--- src/rtl/ex_hazard_control_if.sv ---
// Execute-stage hazard control bus: decode-side inputs and the select/stall outputs.
interface ex_hazard_control_if;
  logic [31:0] ir2_output;
  logic        branch_control_input;
  logic [1:0]  select_operand1;
  logic [1:0]  select_operand2;
  logic [1:0]  select_md4;
  logic        select_ir4;
  logic        stall;
  logic        bubble;
  logic        flush_active;

  // Pipeline side: supplies the decode instruction and branch outcome.
  modport master (
    output ir2_output,
    output branch_control_input,
    input  select_operand1,
    input  select_operand2,
    input  select_md4,
    input  select_ir4,
    input  stall,
    input  bubble,
    input  flush_active
  );

  // Controller side.
  modport slave (
    input  ir2_output,
    input  branch_control_input,
    output select_operand1,
    output select_operand2,
    output select_md4,
    output select_ir4,
    output stall,
    output bubble,
    output flush_active
  );
endinterface

--- src/rtl/ex_hazard_control.sv ---
// Execute-stage hazard controller: operand forwarding selects, load-use stall,
// and a two-cycle squash after a taken branch. Keeps a two-deep scoreboard of
// destination registers mirroring ir3 (ex) and ir4 (mem).
module ex_hazard_control (
  input logic                clk,
  input logic                reset,
  ex_hazard_control_if.slave hz
);
  localparam logic [6:0] OpAlu    = 7'b0110011;
  localparam logic [6:0] OpAluImm = 7'b0010011;
  localparam logic [6:0] OpLoad   = 7'b0000011;
  localparam logic [6:0] OpLui    = 7'b0110111;
  localparam logic [6:0] OpAuipc  = 7'b0010111;
  localparam logic [6:0] OpJal    = 7'b1101111;
  localparam logic [6:0] OpJalr   = 7'b1100111;
  localparam logic [6:0] OpStore  = 7'b0100011;
  localparam logic [6:0] OpBranch = 7'b1100011;

  typedef enum logic [1:0] {StRun, StFlush1, StFlush2} state_e;

  state_e     state_q, state_d;
  logic       ex_valid_q, ex_valid_d;
  logic [4:0] ex_rd_q, ex_rd_d;
  logic       ex_load_q, ex_load_d;
  logic       mem_valid_q, mem_valid_d;
  logic [4:0] mem_rd_q, mem_rd_d;
  logic [1:0] sel_op1_q, sel_op1_d;
  logic [1:0] sel_op2_q, sel_op2_d;
  logic [1:0] sel_md4_q, sel_md4_d;

  // Decode of the instruction waiting in ir2.
  logic [6:0] opcode;
  logic [4:0] rd, rs1, rs2;
  logic       writes_rd, is_load, uses_rs1, uses_rs2;
  logic       load_use, take_branch;
  logic       unused_ir;

  assign opcode    = hz.ir2_output[6:0];
  assign rd        = hz.ir2_output[11:7];
  assign rs1       = hz.ir2_output[19:15];
  assign rs2       = hz.ir2_output[24:20];
  assign unused_ir = ^{hz.ir2_output[31:25], hz.ir2_output[14:12]};

  assign writes_rd = (opcode inside {OpAlu, OpAluImm, OpLoad, OpLui, OpAuipc, OpJal, OpJalr})
                     && (rd != 5'd0);
  assign is_load   = (opcode == OpLoad);
  assign uses_rs1  = !(opcode inside {OpLui, OpAuipc, OpJal});
  assign uses_rs2  = opcode inside {OpAlu, OpStore, OpBranch};

  // Younger producer (z4) wins over the older one (z5). Records never hold rd = x0.
  function automatic logic [1:0] fwd_sel(input logic [4:0] src, input logic exv,
                                         input logic [4:0] exrd, input logic memv,
                                         input logic [4:0] memrd);
    if (exv && (src == exrd)) begin
      return 2'b10;
    end else if (memv && (src == memrd)) begin
      return 2'b01;
    end
    return 2'b00;
  endfunction

  assign take_branch = (state_q == StRun) && hz.branch_control_input;
  assign load_use    = (state_q == StRun) && ex_valid_q && ex_load_q &&
                       ((uses_rs1 && (rs1 == ex_rd_q)) || (uses_rs2 && (rs2 == ex_rd_q)));

  // Next-state: scoreboard shift, select computation and flush sequencing.
  always_comb begin
    state_d     = state_q;
    mem_valid_d = ex_valid_q;
    mem_rd_d    = ex_rd_q;
    ex_valid_d  = 1'b0;
    ex_rd_d     = '0;
    ex_load_d   = 1'b0;
    sel_op1_d   = 2'b00;
    sel_op2_d   = 2'b00;
    sel_md4_d   = 2'b00;
    unique case (state_q)
      StRun: begin
        if (take_branch) begin
          state_d = StFlush1;
        end else if (!load_use) begin
          ex_valid_d = writes_rd;
          ex_rd_d    = rd;
          ex_load_d  = is_load;
          if (uses_rs1) begin
            sel_op1_d = fwd_sel(rs1, ex_valid_q, ex_rd_q, mem_valid_q, mem_rd_q);
          end
          if ((opcode == OpAlu) || (opcode == OpBranch)) begin
            sel_op2_d = fwd_sel(rs2, ex_valid_q, ex_rd_q, mem_valid_q, mem_rd_q);
          end
          if (opcode == OpStore) begin
            sel_md4_d = fwd_sel(rs2, ex_valid_q, ex_rd_q, mem_valid_q, mem_rd_q);
          end
        end
      end
      StFlush1: state_d = StFlush2;
      StFlush2: state_d = StRun;
      default:  state_d = StRun;
    endcase
  end

  // State, scoreboard and registered selects.
  always_ff @(posedge clk or negedge reset) begin
    if (!reset) begin
      state_q     <= StRun;
      ex_valid_q  <= 1'b0;
      ex_rd_q     <= '0;
      ex_load_q   <= 1'b0;
      mem_valid_q <= 1'b0;
      mem_rd_q    <= '0;
      sel_op1_q   <= 2'b00;
      sel_op2_q   <= 2'b00;
      sel_md4_q   <= 2'b00;
    end else begin
      state_q     <= state_d;
      ex_valid_q  <= ex_valid_d;
      ex_rd_q     <= ex_rd_d;
      ex_load_q   <= ex_load_d;
      mem_valid_q <= mem_valid_d;
      mem_rd_q    <= mem_rd_d;
      sel_op1_q   <= sel_op1_d;
      sel_op2_q   <= sel_op2_d;
      sel_md4_q   <= sel_md4_d;
    end
  end

  assign hz.select_operand1 = sel_op1_q;
  assign hz.select_operand2 = sel_op2_q;
  assign hz.select_md4      = sel_md4_q;
  assign hz.flush_active    = (state_q != StRun);
  assign hz.select_ir4      = (state_q != StRun);
  // A taken branch squashes the hazard, so no stall in that cycle.
  assign hz.stall           = load_use && !take_branch;
  assign hz.bubble          = load_use && !take_branch;
endmodule
--- src/flat_wrapper.sv ---
// flat-port wrapper written by rule: the top's interface ports become plain ports
module ex_hazard_control_flat 
  (clk, reset, hz_ir2_output, hz_branch_control_input, hz_select_operand1, hz_select_operand2, hz_select_md4, hz_select_ir4, hz_stall, hz_bubble, hz_flush_active);
  ex_hazard_control_if hz_i ();
  input logic clk;
  input logic reset;
  input wire logic [$bits(hz_i.ir2_output)-1:0] hz_ir2_output;
  input wire logic [$bits(hz_i.branch_control_input)-1:0] hz_branch_control_input;
  output wire logic [$bits(hz_i.select_operand1)-1:0] hz_select_operand1;
  output wire logic [$bits(hz_i.select_operand2)-1:0] hz_select_operand2;
  output wire logic [$bits(hz_i.select_md4)-1:0] hz_select_md4;
  output wire logic [$bits(hz_i.select_ir4)-1:0] hz_select_ir4;
  output wire logic [$bits(hz_i.stall)-1:0] hz_stall;
  output wire logic [$bits(hz_i.bubble)-1:0] hz_bubble;
  output wire logic [$bits(hz_i.flush_active)-1:0] hz_flush_active;
  assign hz_i.ir2_output = hz_ir2_output;
  assign hz_i.branch_control_input = hz_branch_control_input;
  assign hz_select_operand1 = hz_i.select_operand1;
  assign hz_select_operand2 = hz_i.select_operand2;
  assign hz_select_md4 = hz_i.select_md4;
  assign hz_select_ir4 = hz_i.select_ir4;
  assign hz_stall = hz_i.stall;
  assign hz_bubble = hz_i.bubble;
  assign hz_flush_active = hz_i.flush_active;
  ex_hazard_control u_core (.clk(clk), .reset(reset), .hz(hz_i));
endmodule
--- config.mk ---
export PLATFORM = asap7
export DESIGN_NAME = ex_hazard_control_flat
export DESIGN_NICKNAME = d
export VERILOG_FILES = /design/src/rtl/ex_hazard_control_if.sv /design/src/rtl/ex_hazard_control.sv /design/src/flat_wrapper.sv
export SDC_FILE = /design/constraint.sdc
export NUM_CORES = 1
export LEC_CHECK = 0
export BUFFER_PORTS_ARGS = -buffer_cell BUFx2_ASAP7_75t_R
export CORE_UTILIZATION = 55
export CORNER = WC
export CTS_BUF_LIST = BUFx2_ASAP7_75t_R
export CTS_CLUSTER_DIAMETER = 30
export DETAILED_ROUTE_END_ITERATION = 6
export PLACE_DENSITY = 0.86
export SYNTH_ARGS = -nofsm -noshare
export SYNTH_HDL_FRONTEND = slang
export SYNTH_SLANG_ARGS = --single-unit
--- constraint.sdc ---
# times in ps, capacitances in fF
create_clock -name clk -period 1445 [get_ports clk]
set_clock_uncertainty 15 [all_clocks]
set_input_delay 289 -clock clk [delete_from_list [all_inputs] [get_ports clk]]
set_output_delay 289 -clock clk [all_outputs]
set_load 1 [all_outputs]
==> qor.yml, run 1 <==
clocking:
  cts_sinks: 21
  htreeDepth: 1
  cts_hold_buf: 0
  cts_tree: "built"
  path_clk_slew_ps: 51
  clk_path_buf_depth: 2
  postCtsSetupBuffers: 0
  clockRootBuffer: "BUFx2"
  cts_resized: 0
  clock_latency_ps: 68
  numCtsBuffers: 3
finish:
  n_antenna_cell: 0
  area_delta_synth_final_pct: 25.5
  nNetsFinal: 204
  drive_gt1_share_pct: 41.1
  multi_input_area_sq_um: 8.25
  fill_cells: 159
  final_cell_area_sq_um: 21.9
  seqCellArea_sq_um: 7.96
timing:
  setup_violations: 0
  finalCritPeriodShare_pct: 62.2
  maxSlewHeadroom_pct: 57.4
  hold_violations: 0
  final.setup.tns_ps: 0
  slew_violations: 0
  max_freq_ghz: 1.11
  rsz0062_at_grt: "false"
  fin_ws_ps: 546
  fin_crit_ps: 899
  worstMarginPinSlew_ps: 136
global_routing:
  grt_pass1_vias: 1203
  grt_overflow_total: 0
  grt_pass1_wl_um: 505
  grt_max_degree: 22
  grt_use_total_pct: 6.66
worst_setup_path:
  cpPeakStageDelay_ps: 69
  critPathCaptureType: "output port"
  crit_chain: "BUFx2, XNOR2x1, OR3x1, OR4x1, OA22x2, NOR2x2, BUFx2"
  crit_family: "simple AND/OR/NAND/NOR gates"
  crit_arrival_ps: 595
  critPathMaxFanout: 13
  critPathSlowestCell: "OA22x2"
  critPathLaunchType: "primary input"
  required_ps: 1141
  path_buf_inv: 2
  worstSetupPathType: "in -> out"
  timing.critical_path.mode_cell: "BUFx2"
routing:
  dr.pass1.iters: 2
  post_drt_wl_per_cell_um: 1.41
  vias: 1171
  drt_iter0_markers: 37
  antenna_left: 0
  wirelength_um: 293
  drc: 0
  vias_per_cell: 5.63
yosys:
  synthCells: 114
  synth-seq-cells: 21
  yosysWarnings: 1
  avgSynthCellArea_sq_um: 0.153
  yosysTopAreaCell: "DFFASRHQNx1"
  syn_area_sq_um: 17.5
  synth_top_area_share_pct: 45.6
  synth_area_leaders: "DFFASRHQNx1 (46%), XNOR2x2 (9.2%), XOR2x2 (7.4%)"
  yosysUniqueCellTypes: 23
  ys_seq_area_share_pct: 45.6
floorplan:
  die_x_um: 7.63
  start_util_pct: 58.1
  pin_count: 45
  rows: 20
  die_area_sq_um: 58.3
  die-height_um: 7.63
  core_area_sq_um: 30.0
placement:
  dp_hpwl_um: 256
  io_buffers: 34
  dp_slack_ps: 547
  routabilityCongestion: 0.501
  place_area_sq_um: 21.6
worst_hold_path:
  hold_class: "reg -> reg"
pwr:
  peakVddDrop_mv: 0.723
  power_density_nw_per_um2: 1030
  leakagePower_nw: 195
  p_total_w: 0.0000226
outcome:
  outcome: "finished clean"
job:
  maxCapViolCount: 0
registers in the layout, indices dropped and copies added (netlist names):
signal,cells
u_core.mem_valid_q,1
u_core.hz.select_operand2,2
u_core.mem_rd_q,5
u_core.state_q,2
u_core.hz.select_md4,2
u_core.ex_valid_q,1
u_core.ex_load_q,1
u_core.hz.select_operand1,2
u_core.ex_rd_q,5
final timing paths:
check / start / endpoint / slack [ps] / cells past startpoint
worst max-delay path: hz_ir2_output[19] / hz_bubble / 546 / 7
worst min-delay path: u_core.ex_rd_q[0] / u_core.mem_rd_q[0] / 77 / 1
worst max register to register: u_core.ex_rd_q[4] / u_core.ex_load_q / 1022 / 5
worst min register to register: u_core.ex_rd_q[0] / u_core.mem_rd_q[0] / 77 / 1
max in group asynchronous: reset / u_core.mem_rd_q[2] / 1163 / 1
min in group asynchronous: reset / u_core.state_q[0] / 214 / 1
layout make-up:
type	instances	share of cell area, %
timing repair buffer	34	11.3
clock buffer	4	1.33
tie	21	4.19
inverter	19	3.79
sequential	21	36.4
tap	40	5.33
multi-input combinational	69	37.7
routing by layer:
metal  wire [um]  global-route usage (%)  vias up
M6             0                       0        0
M1             -                       -      462
M4            23                    1.77       18
M7             0                       0        -
M5            20                    3.68        0
M2            96                    13.0      617
M3           152                    14.1       74
placed cells by master, fill, tap and decap left out:
cell type and n:
BUFx2 38, DFFASRHQNx1 21, TIEHIx1 21, INVx1 19, AND4x1 10, XNOR2x2 10
XOR2x2 8, AND3x2 8, NOR2x1 6, OR3x1 4, XNOR2x1 3, OR5x1 3
AO21x1 3, AND3x1 3, AND5x1 2, NAND2x1 2, OR4x1 2, NAND2x2 1
OA22x2 1, AND4x2 1, NOR2x2 1, AND2x2 1
cell families (layout without fill, tap and decap cells):
group,count (synthesis),in the layout,synth area share [%]
xor+xnor,21,21,19.5
buf+inv,23,57,6.85
flops,21,21,45.6
other cells,1,21,0.251
simple gates,44,44,25.4
compound gates,4,4,2.34
metrics by stage:
stage	util, %	instances	hold WS (ps)
global placement	71.9	204	75.9
finish	72.9	208	77.0
detailed placement	71.9	204	78.4
global route	72.9	208	80.7
floorplan	-	134	72.9
CTS	72.9	208	77.1
report_power, final:
part             total, W  switching (W)  internal, W
registers      0.00000987    0.000000746   0.00000909
logic          0.00000670     0.00000289   0.00000367
clock network  0.00000598     0.00000378   0.00000220
total           0.0000226     0.00000741    0.0000149
cells in the mapped netlist:
library cell and count:
DFFASRHQNx1 21, INVx1 19, AND4x1 10, XNOR2x2 10, AND3x2 8, XOR2x2 8, NOR2x1 6, OR3x1 4
AND3x1 3, AO21x1 3, BUFx2 3, OR5x1 3, XNOR2x1 3, AND5x1 2, NAND2x1 2, OR4x1 2
AND2x2 1, AND4x2 1, BUFx6f 1, NAND2x2 1, NOR2x2 1, OA22x2 1, TIEHIx1 1
No activity file was read; power rests on OpenSTA's default activity.
==> run 2, diff against run 1 <==
--- a/config.mk
+++ b/config.mk
@@ -5,13 +5,14 @@
 export SDC_FILE = /design/constraint.sdc
 export NUM_CORES = 1
 export LEC_CHECK = 0
+export ABC_AREA = 1
 export BUFFER_PORTS_ARGS = -buffer_cell BUFx2_ASAP7_75t_R
-export CORE_UTILIZATION = 55
+export CORE_UTILIZATION = 50
 export CORNER = WC
 export CTS_BUF_LIST = BUFx2_ASAP7_75t_R
 export CTS_CLUSTER_DIAMETER = 30
 export DETAILED_ROUTE_END_ITERATION = 6
-export PLACE_DENSITY = 0.86
+export PLACE_DENSITY = 0.79
 export SYNTH_ARGS = -nofsm -noshare
 export SYNTH_HDL_FRONTEND = slang
 export SYNTH_SLANG_ARGS = --single-unit
==> constraint.sdc (replaced) <==
# times in ps, capacitances in fF
create_clock -name clk -period 740 [get_ports clk]
set_clock_uncertainty 15 [all_clocks]
set_input_delay 148 -clock clk [delete_from_list [all_inputs] [get_ports clk]]
set_output_delay 148 -clock clk [all_outputs]
set_load 1 [all_outputs]
==> run 2 against run 1 <==
Hold slack lost 6.5 ps. Area after synthesis grew 36%. Count of clock-buffer cells in the layout is the same. Routed wire length grew 9.2%. Global-route usage shrank 1.1 points. Die area grew 36%. Via count grew 11%. Critical endpoint unchanged. Largest power group unchanged.
==> qor.yml, run 2 <==
finish:
  area_delta_synth_final_pct: 19.2
  n_antenna_cell: 0  # unchanged
  drive_gt1_share_pct: 42.0  # +0.96 points
  layout_commonest_cell: "BUFx2"
  top_regs: "u_core.ex_rd_q: 5 flops, u_core.mem_rd_q: 5 flops"
  final_cell_mix: "BUFx2 (39), INVx1 (28), DFFASRHQNx1 (21), TIEHIx1 (21), NAND2x1 (15)"
  nNetsFinal: 243  # +19%
worst_setup_path:
  required_ps: 577  # -564 ps
  reg2reg_slack_ps: 251  # -771 ps
  ff2ff_path_depth: 7  # +2
  r2r_start: "u_core.ex_rd_q[3]"
  rr_endpoint: "u_core.ex_rd_q[4]"
  critPathMaxFanout: 3  # -10
  worstSetupPathType: "reg -> out"
  critPathCaptureType: "output port"
  crit_arrival_ps: 423  # -172 ps
  critPathLaunchType: "flip-flop"
global_routing:
  grt_pass1_vias: 1371  # +14%
  grt_max_degree: 22  # unchanged
  m3_usage_pct: 11.3  # -2.9 points
  m4_usage_pct: 2.17  # +0.40 points
  top_usage_layer: "M3"
  m2_usage_pct: 11.0  # -2.0 points
  grt_pass1_wl_um: 563  # +11%
  grt_overflow_total: 0  # unchanged
  grt_use_total_pct: 5.59  # -1.1 points
timing:
  hold_violations: 0  # unchanged
  worstMarginPinSlew_ps: 231  # +94.3 ps
  finalCritPeriodShare_pct: 79.2
  maxSlewHeadroom_pct: 27.9  # -29 points
  fin_crit_ps: 586
  final.setup.tns_ps: 0  # unchanged
  slew_violations: 0  # unchanged
  setup_violations: 0  # unchanged
  rsz0062_at_grt: "false"
  max_freq_ghz: 1.71
yosys:
  synth_commonest_cells: "INVx1 (28), DFFASRHQNx1 (21), NAND2x1 (15)"
  yosysUniqueCellTypes: 31  # +35%
  synth-seq-cells: 21  # unchanged
  synthCells: 153  # +34%
  yosysTopAreaCell: "DFFASRHQNx1"
  synth.most_common_cell: "INVx1"
  ys_seq_area_share_pct: 33.6  # -12 points
  avgSynthCellArea_sq_um: 0.155  # +1.3%
  synth_area_leaders: "DFFASRHQNx1 (34%), NOR3x2 (14%), XOR2x2 (6.8%)"
  synthArstFlopShare_pct: 100  # unchanged
  yosysWarnings: 1  # unchanged
  synthSimpleGateAreaFrac_pct: 42.2  # +17 points
  synth_compound_area_share_pct: 3.01  # +0.67 points
  synth_fa_ha_area_share_pct: 0  # unchanged
  syn_area_sq_um: 23.7  # +36%
  synth-xor-area-share_pct: 12.4  # -7.1 points
  synth_top_area_share_pct: 33.6  # -12 points
  ys.flop_type: "DFFASRHQNx1"
  synth_comb_area_leader: "simple AND/OR/NAND/NOR gates"
clocking:
  cts_tree: "built"
  postCtsSetupBuffers: 0  # unchanged
  cts_resized: 0  # unchanged
  htreeDepth: 1  # unchanged
  clock_latency_ps: 69  # about the same
  clockRootBuffer: "BUFx2"
  numCtsBuffers: 3  # unchanged
  cts_hold_buf: 0  # unchanged
  clk_path_buf_depth: 2  # unchanged
  path_clk_slew_ps: 53  # +2 ps
  cts_sinks: 21  # unchanged
pwr:
  power_frac_seq_pct: 39.9  # -3.9 points
  p_sw_w: 0.0000179  # +140%
  leakagePower_nw: 255  # +30%
  p_total_w: 0.0000479  # +110%
  p_comb_share_pct: 35.3  # +5.6 points
  peakVddDrop_mv: 0.490  # -32%
  power_density_nw_per_um2: 1690  # +65%
  p_int_w: 0.0000298  # +100%
  switching_share_pct: 37.3  # +4.4 points
  p_clk_share_pct: 24.8  # -1.7 points
floorplan:
  rows: 25  # +25%
  die-height_um: 8.89  # +16%
  die_x_um: 8.89  # +16%
  pin_count: 45  # unchanged
  core_area_sq_um: 46.3  # +54%
  start_util_pct: 51.2  # -6.9 points
  die_area_sq_um: 79.0  # +36%
routing:
  dr.pass1.iters: 2  # unchanged
  drt_iter0_markers: 5  # -86%
  antenna_left: 0  # unchanged
  post_drt_wl_per_cell_um: 1.25  # -12%
  drc: 0  # unchanged
  vias: 1305  # +11%
  vias_per_cell: 5.08  # -9.8%
  wirelength_um: 320  # +9.2%
placement:
  dp_hpwl_um: 279  # +9.0%
  io_buffers: 34  # unchanged
  routabilityCongestion: 0.500  # about the same
worst_hold_path:
  min_from: "u_core.ex_valid_q"
  worstHoldPathCells: 1  # unchanged
  hold_class: "reg -> reg"
  min_to: "u_core.mem_valid_q"
outcome:
  outcome: "finished clean"
job:
  maxCapViolCount: 0  # unchanged
-- run 2: cell count changes after synthesis, moves of 5 or more --
cell and delta:
AND4x1 -10, AND2x2 +5, AND3x2 -7, NAND3x1 +8, XNOR2x2 -6, NOR3x2 +11, NOR2x2 +5, NAND2x1 +13
INVx1 +9
-- run 2: power by group through the flow --
stage          registers, W  clock network [W]  logic [W]
6_report          0.0000191          0.0000119  0.0000169
5_1_grt           0.0000192          0.0000130  0.0000178
4_1_cts           0.0000191          0.0000123  0.0000169
3_5_place_dp      0.0000197                  0  0.0000169
3_3_place_gp      0.0000197                  0  0.0000168
2_1_floorplan     0.0000195                  0  0.0000132
-- run 2: through the flow --
| step | util [%] | setup WS, ps | hold WS [ps] | instances | area [sq um] |
|---|---|---|---|---|---|
| floorplan | - | 171 | 68.8 | 173 | 24.6 |
| global placement | 60.5 | 166 | 71.1 | 253 | 28.0 |
| detailed placement | 60.5 | 161 | 74.0 | 253 | 28.0 |
| CTS | 61.1 | 150 | 68.6 | 257 | 28.3 |
| global route | 61.1 | 136 | 70.3 | 257 | 28.3 |
| finish | 61.1 | 154 | 70.5 | 257 | 28.3 |
-- run 2: kinds of logic (layout without fill, tap and decap cells) --
family / Yosys count / count (layout)
AND/OR/NAND/NOR: 71 / 71
buffers and inverters: 36 / 70
AO/OA/AOI/OAI: 6 / 6
other: 1 / 21
XOR/XNOR: 18 / 18
flip-flops: 21 / 21
-- run 2: worst max-delay path, stage by stage, from the launching register on --
cell	delay, ps
DFFASRHQNx1	124
XNOR2x1	45
NOR2x1	20
AND3x2	54
NAND2x1	21
AOI21x1	25
AND2x2	37
BUFx2	28
-- run 2: final cells by class --
| type | instances | area (sq um) |
|---|---|---|
| fillers | 233 | 18.0 |
| multi-input cells | 95 | 13.7 |
| flip-flops and latches | 21 | 7.96 |
| repair buffers | 35 | 2.55 |
| well taps | 50 | 1.46 |
| inverters | 31 | 1.43 |
| tie cells | 21 | 0.919 |
| clock buffers | 4 | 0.292 |
-- run 2: worst max-delay path by stage --
stage,slack (ps),start,cells after the start,to
6_report,154,u_core.ex_rd_q[3],7,hz_bubble
2_1_floorplan,171,hz_ir2_output[1],8,hz_stall
3_3_place_gp,166,hz_ir2_output[6],9,hz_stall
4_1_cts,150,u_core.ex_rd_q[3],7,hz_bubble
5_1_grt,136,u_core.ex_rd_q[4],7,hz_bubble
3_5_place_dp,161,hz_ir2_output[6],9,hz_bubble
-- run 2: per-layer routing --
metal,part of all wire (%),wire [um],vias to the layer above
M1,-,-,531
M2,33,106,690
M3,51,163,59
M4,8.8,28,25
M5,6.9,22,0
M6,0,0,0
M7,0,0,-
==> run 3, diff against run 2 <==
==> constraint.sdc (replaced) <==
# times in ps, capacitances in fF
create_clock -name clk -period 510 [get_ports clk]
set_clock_uncertainty 15 [all_clocks]
set_input_delay 102 -clock clk [delete_from_list [all_inputs] [get_ports clk]]
set_output_delay 102 -clock clk [all_outputs]
set_load 1 [all_outputs]
==> run 3 against run 2 <==
The run now ends with negative setup slack unresolved. Combinational power up 47%. Sequential power up 45%. Via count down 0.69%. Clock power up 38%. Critical path type unchanged.
==> qor.yml, run 3 (synthesized netlist as in run 2, its figures left out) <==
routing:
  antenna_left: 0  # unchanged
  wirelength_um: 315  # -1.6%
  drc: 0  # unchanged
  vias: 1296  # -0.69%
  drt_iter0_markers: 2  # -3
  post_drt_wl_per_cell_um: 1.22  # -2.3%
  dr.pass1.iters: 2  # unchanged
  vias_per_cell: 5.00  # -1.5%
global_routing:
  grt_pass1_vias: 1358  # -0.95%
  grt_overflow_total: 0  # unchanged
  grt_pass1_wl_um: 559  # -0.71%
  grt_use_total_pct: 5.55  # -0.040 points
  grt_max_degree: 22  # unchanged
placement:
  routabilityCongestion: 0.500  # about the same
  io_buffers: 34  # unchanged
  dp_hpwl_um: 272  # -2.3%
timing:
  fin_ws_ps: -11.9  # -166 ps
  setup_violations: 2  # +2
  worstMarginPinSlew_ps: 222  # -8.78 ps
  slew_violations: 0  # unchanged
  hold_violations: 0  # unchanged
  final.setup.tns_ps: -23.6  # -23.6 ps
  fin_crit_ps: 522
  finalCritPeriodShare_pct: 102
  maxSlewHeadroom_pct: 30.7  # +2.7 points
  max_freq_ghz: 1.92
  rsz0062_at_grt: "true"
finish:
  drive_gt1_share_pct: 42.6  # +0.55 points
  nNetsFinal: 245  # +0.82%
  fill_cells: 240  # +3.0%
  n_antenna_cell: 0  # unchanged
  area_delta_synth_final_pct: 20.4
  final_cell_mix: "BUFx2 (37), INVx1 (28), DFFASRHQNx1 (21), TIEHIx1 (21), NAND2x1 (15)"
  top_regs: "u_core.ex_rd_q: 5 flops, u_core.mem_rd_q: 5 flops"
  post-route-util_pct: 61.7  # +0.60 points
  layout_commonest_cell: "BUFx2"
pwr:
  power_frac_seq_pct: 40.2  # +0.3 points
  p_int_w: 0.0000424  # +42%
  power_density_nw_per_um2: 2410  # +42%
  p_sw_w: 0.0000263  # +47%
  leakagePower_nw: 264  # +3.6%
  p_clk_share_pct: 23.8  # -1.0 points
  p_comb_share_pct: 36.0  # +0.7 points
  peakVddDrop_mv: 0.850  # +73%
  switching_share_pct: 38.1  # +0.84 points
worst_setup_path:
  reg2reg_slack_ps: 71  # -179 ps
  worstSetupPathType: "reg -> out"
  critPathLaunchType: "flip-flop"
  critPathMaxFanout: 3  # unchanged
  r2r_start: "u_core.ex_rd_q[3]"
  critPathCaptureType: "output port"
  ff2ff_path_depth: 7  # unchanged
  required_ps: 393  # -184 ps
  crit_arrival_ps: 405  # -18 ps
  rr_endpoint: "u_core.ex_rd_q[4]"
clocking:
  clk_path_buf_depth: 2  # unchanged
  htreeDepth: 1  # unchanged
  cts_sinks: 21  # unchanged
  cts_tree: "built"
  clock_latency_ps: 68  # about the same
  cts_hold_buf: 0  # unchanged
  clockRootBuffer: "BUFx2"
  path_clk_slew_ps: 55  # about the same
  numCtsBuffers: 3  # unchanged
floorplan:
  die-height_um: 8.89  # unchanged
  pin_count: 45  # unchanged
  die_x_um: 8.89  # unchanged
  die_area_sq_um: 79.0  # unchanged
  core_area_sq_um: 46.3  # unchanged
  start_util_pct: 51.2  # unchanged
  rows: 25  # unchanged
outcome:
  outcome: "finished with violations"
  violations: "negative setup slack"
worst_hold_path:
  hold_class: "in -> async"
job:
  maxCapViolCount: 0  # unchanged
[run 3: changes by cell type in the layout (fill, tap and decap cells not counted), sizes merged]
| cell | before | now |
|---|---|---|
| INV | 31 | 32 |
| BUF | 39 | 40 |
[run 3: repair_timing]
item                       4_1_cts  5_1_grt
resized for setup                3        0
setup endpoints to repair        2        2
setup buffers                    2        0
pin swaps                        5        2
[run 3: critical path: stages (launching register included)]
cell and delay (ps):
DFFASRHQNx1 124, XOR2x2 63, NAND2x1 15, NOR2x1 25, OAI21x1 22, AOI21x1 24
AND2x2 36, BUFx3 26
[run 3: worst max path at each step]
| stage | from | to | slack, ps | cells past startpoint |
|---|---|---|---|---|
| global placement | hz_ir2_output[6] | hz_stall | 27 | 9 |
| CTS | u_core.ex_rd_q[3] | hz_bubble | -20 | 7 |
| detailed placement | hz_ir2_output[6] | hz_bubble | 26 | 9 |
| floorplan | u_core.ex_rd_q[4] | hz_stall | 26 | 7 |
| finish | u_core.ex_rd_q[3] | hz_bubble | -12 | 7 |
| global route | u_core.ex_rd_q[4] | hz_bubble | -31 | 7 |
[run 3: layer usage]
metal	wire length [um]	GRT usage, %	vias to the layer above
M7	0	0	-
M6	0	0	0
M5	22	2.44	0
M4	27	2.43	24
M3	153	10.9	51
M2	111	11.4	689
M1	-	-	532
[run 3: power by group through the flow]
| stage | Clock [W] | Combinational, W | Sequential [W] |
|---|---|---|---|
| global placement | 0 | 0.0000243 | 0.0000285 |
| finish | 0.0000164 | 0.0000248 | 0.0000277 |
| floorplan | 0 | 0.0000191 | 0.0000283 |
| detailed placement | 0 | 0.0000244 | 0.0000286 |
| CTS | 0.0000169 | 0.0000249 | 0.0000278 |
| global route | 0.0000179 | 0.0000260 | 0.0000279 |
[run 3: cell type report]
| class | instances | area [sq um] | share of cell area [%] |
|---|---|---|---|
| Multi-Input combinational cell | 95 | 13.8 | 48.2 |
| Sequential cell | 21 | 7.96 | 27.9 |
| Timing Repair Buffer | 37 | 2.74 | 9.60 |
| Tap cell | 50 | 1.46 | 5.10 |
| Inverter | 31 | 1.43 | 5.00 |
| Tie cell | 21 | 0.919 | 3.22 |
| Clock buffer | 3 | 0.219 | 0.766 |
| Clock inverter | 1 | 0.0583 | 0.204 |
[run 3: through the flow]
step,cell area (sq um),power (W),cells,hold WS (ps),worst slack (ps)
after global routing,28.6,0.0000719,259,27.0,-30.6
after global placement,28.0,0.0000528,253,71.1,26.7
after floorplan,24.6,0.0000474,173,58.8,25.8
final,28.6,0.0000689,259,25.8,-11.9
after detailed placement,28.0,0.0000530,253,73.1,25.7
after CTS,28.6,0.0000695,259,26.2,-19.7
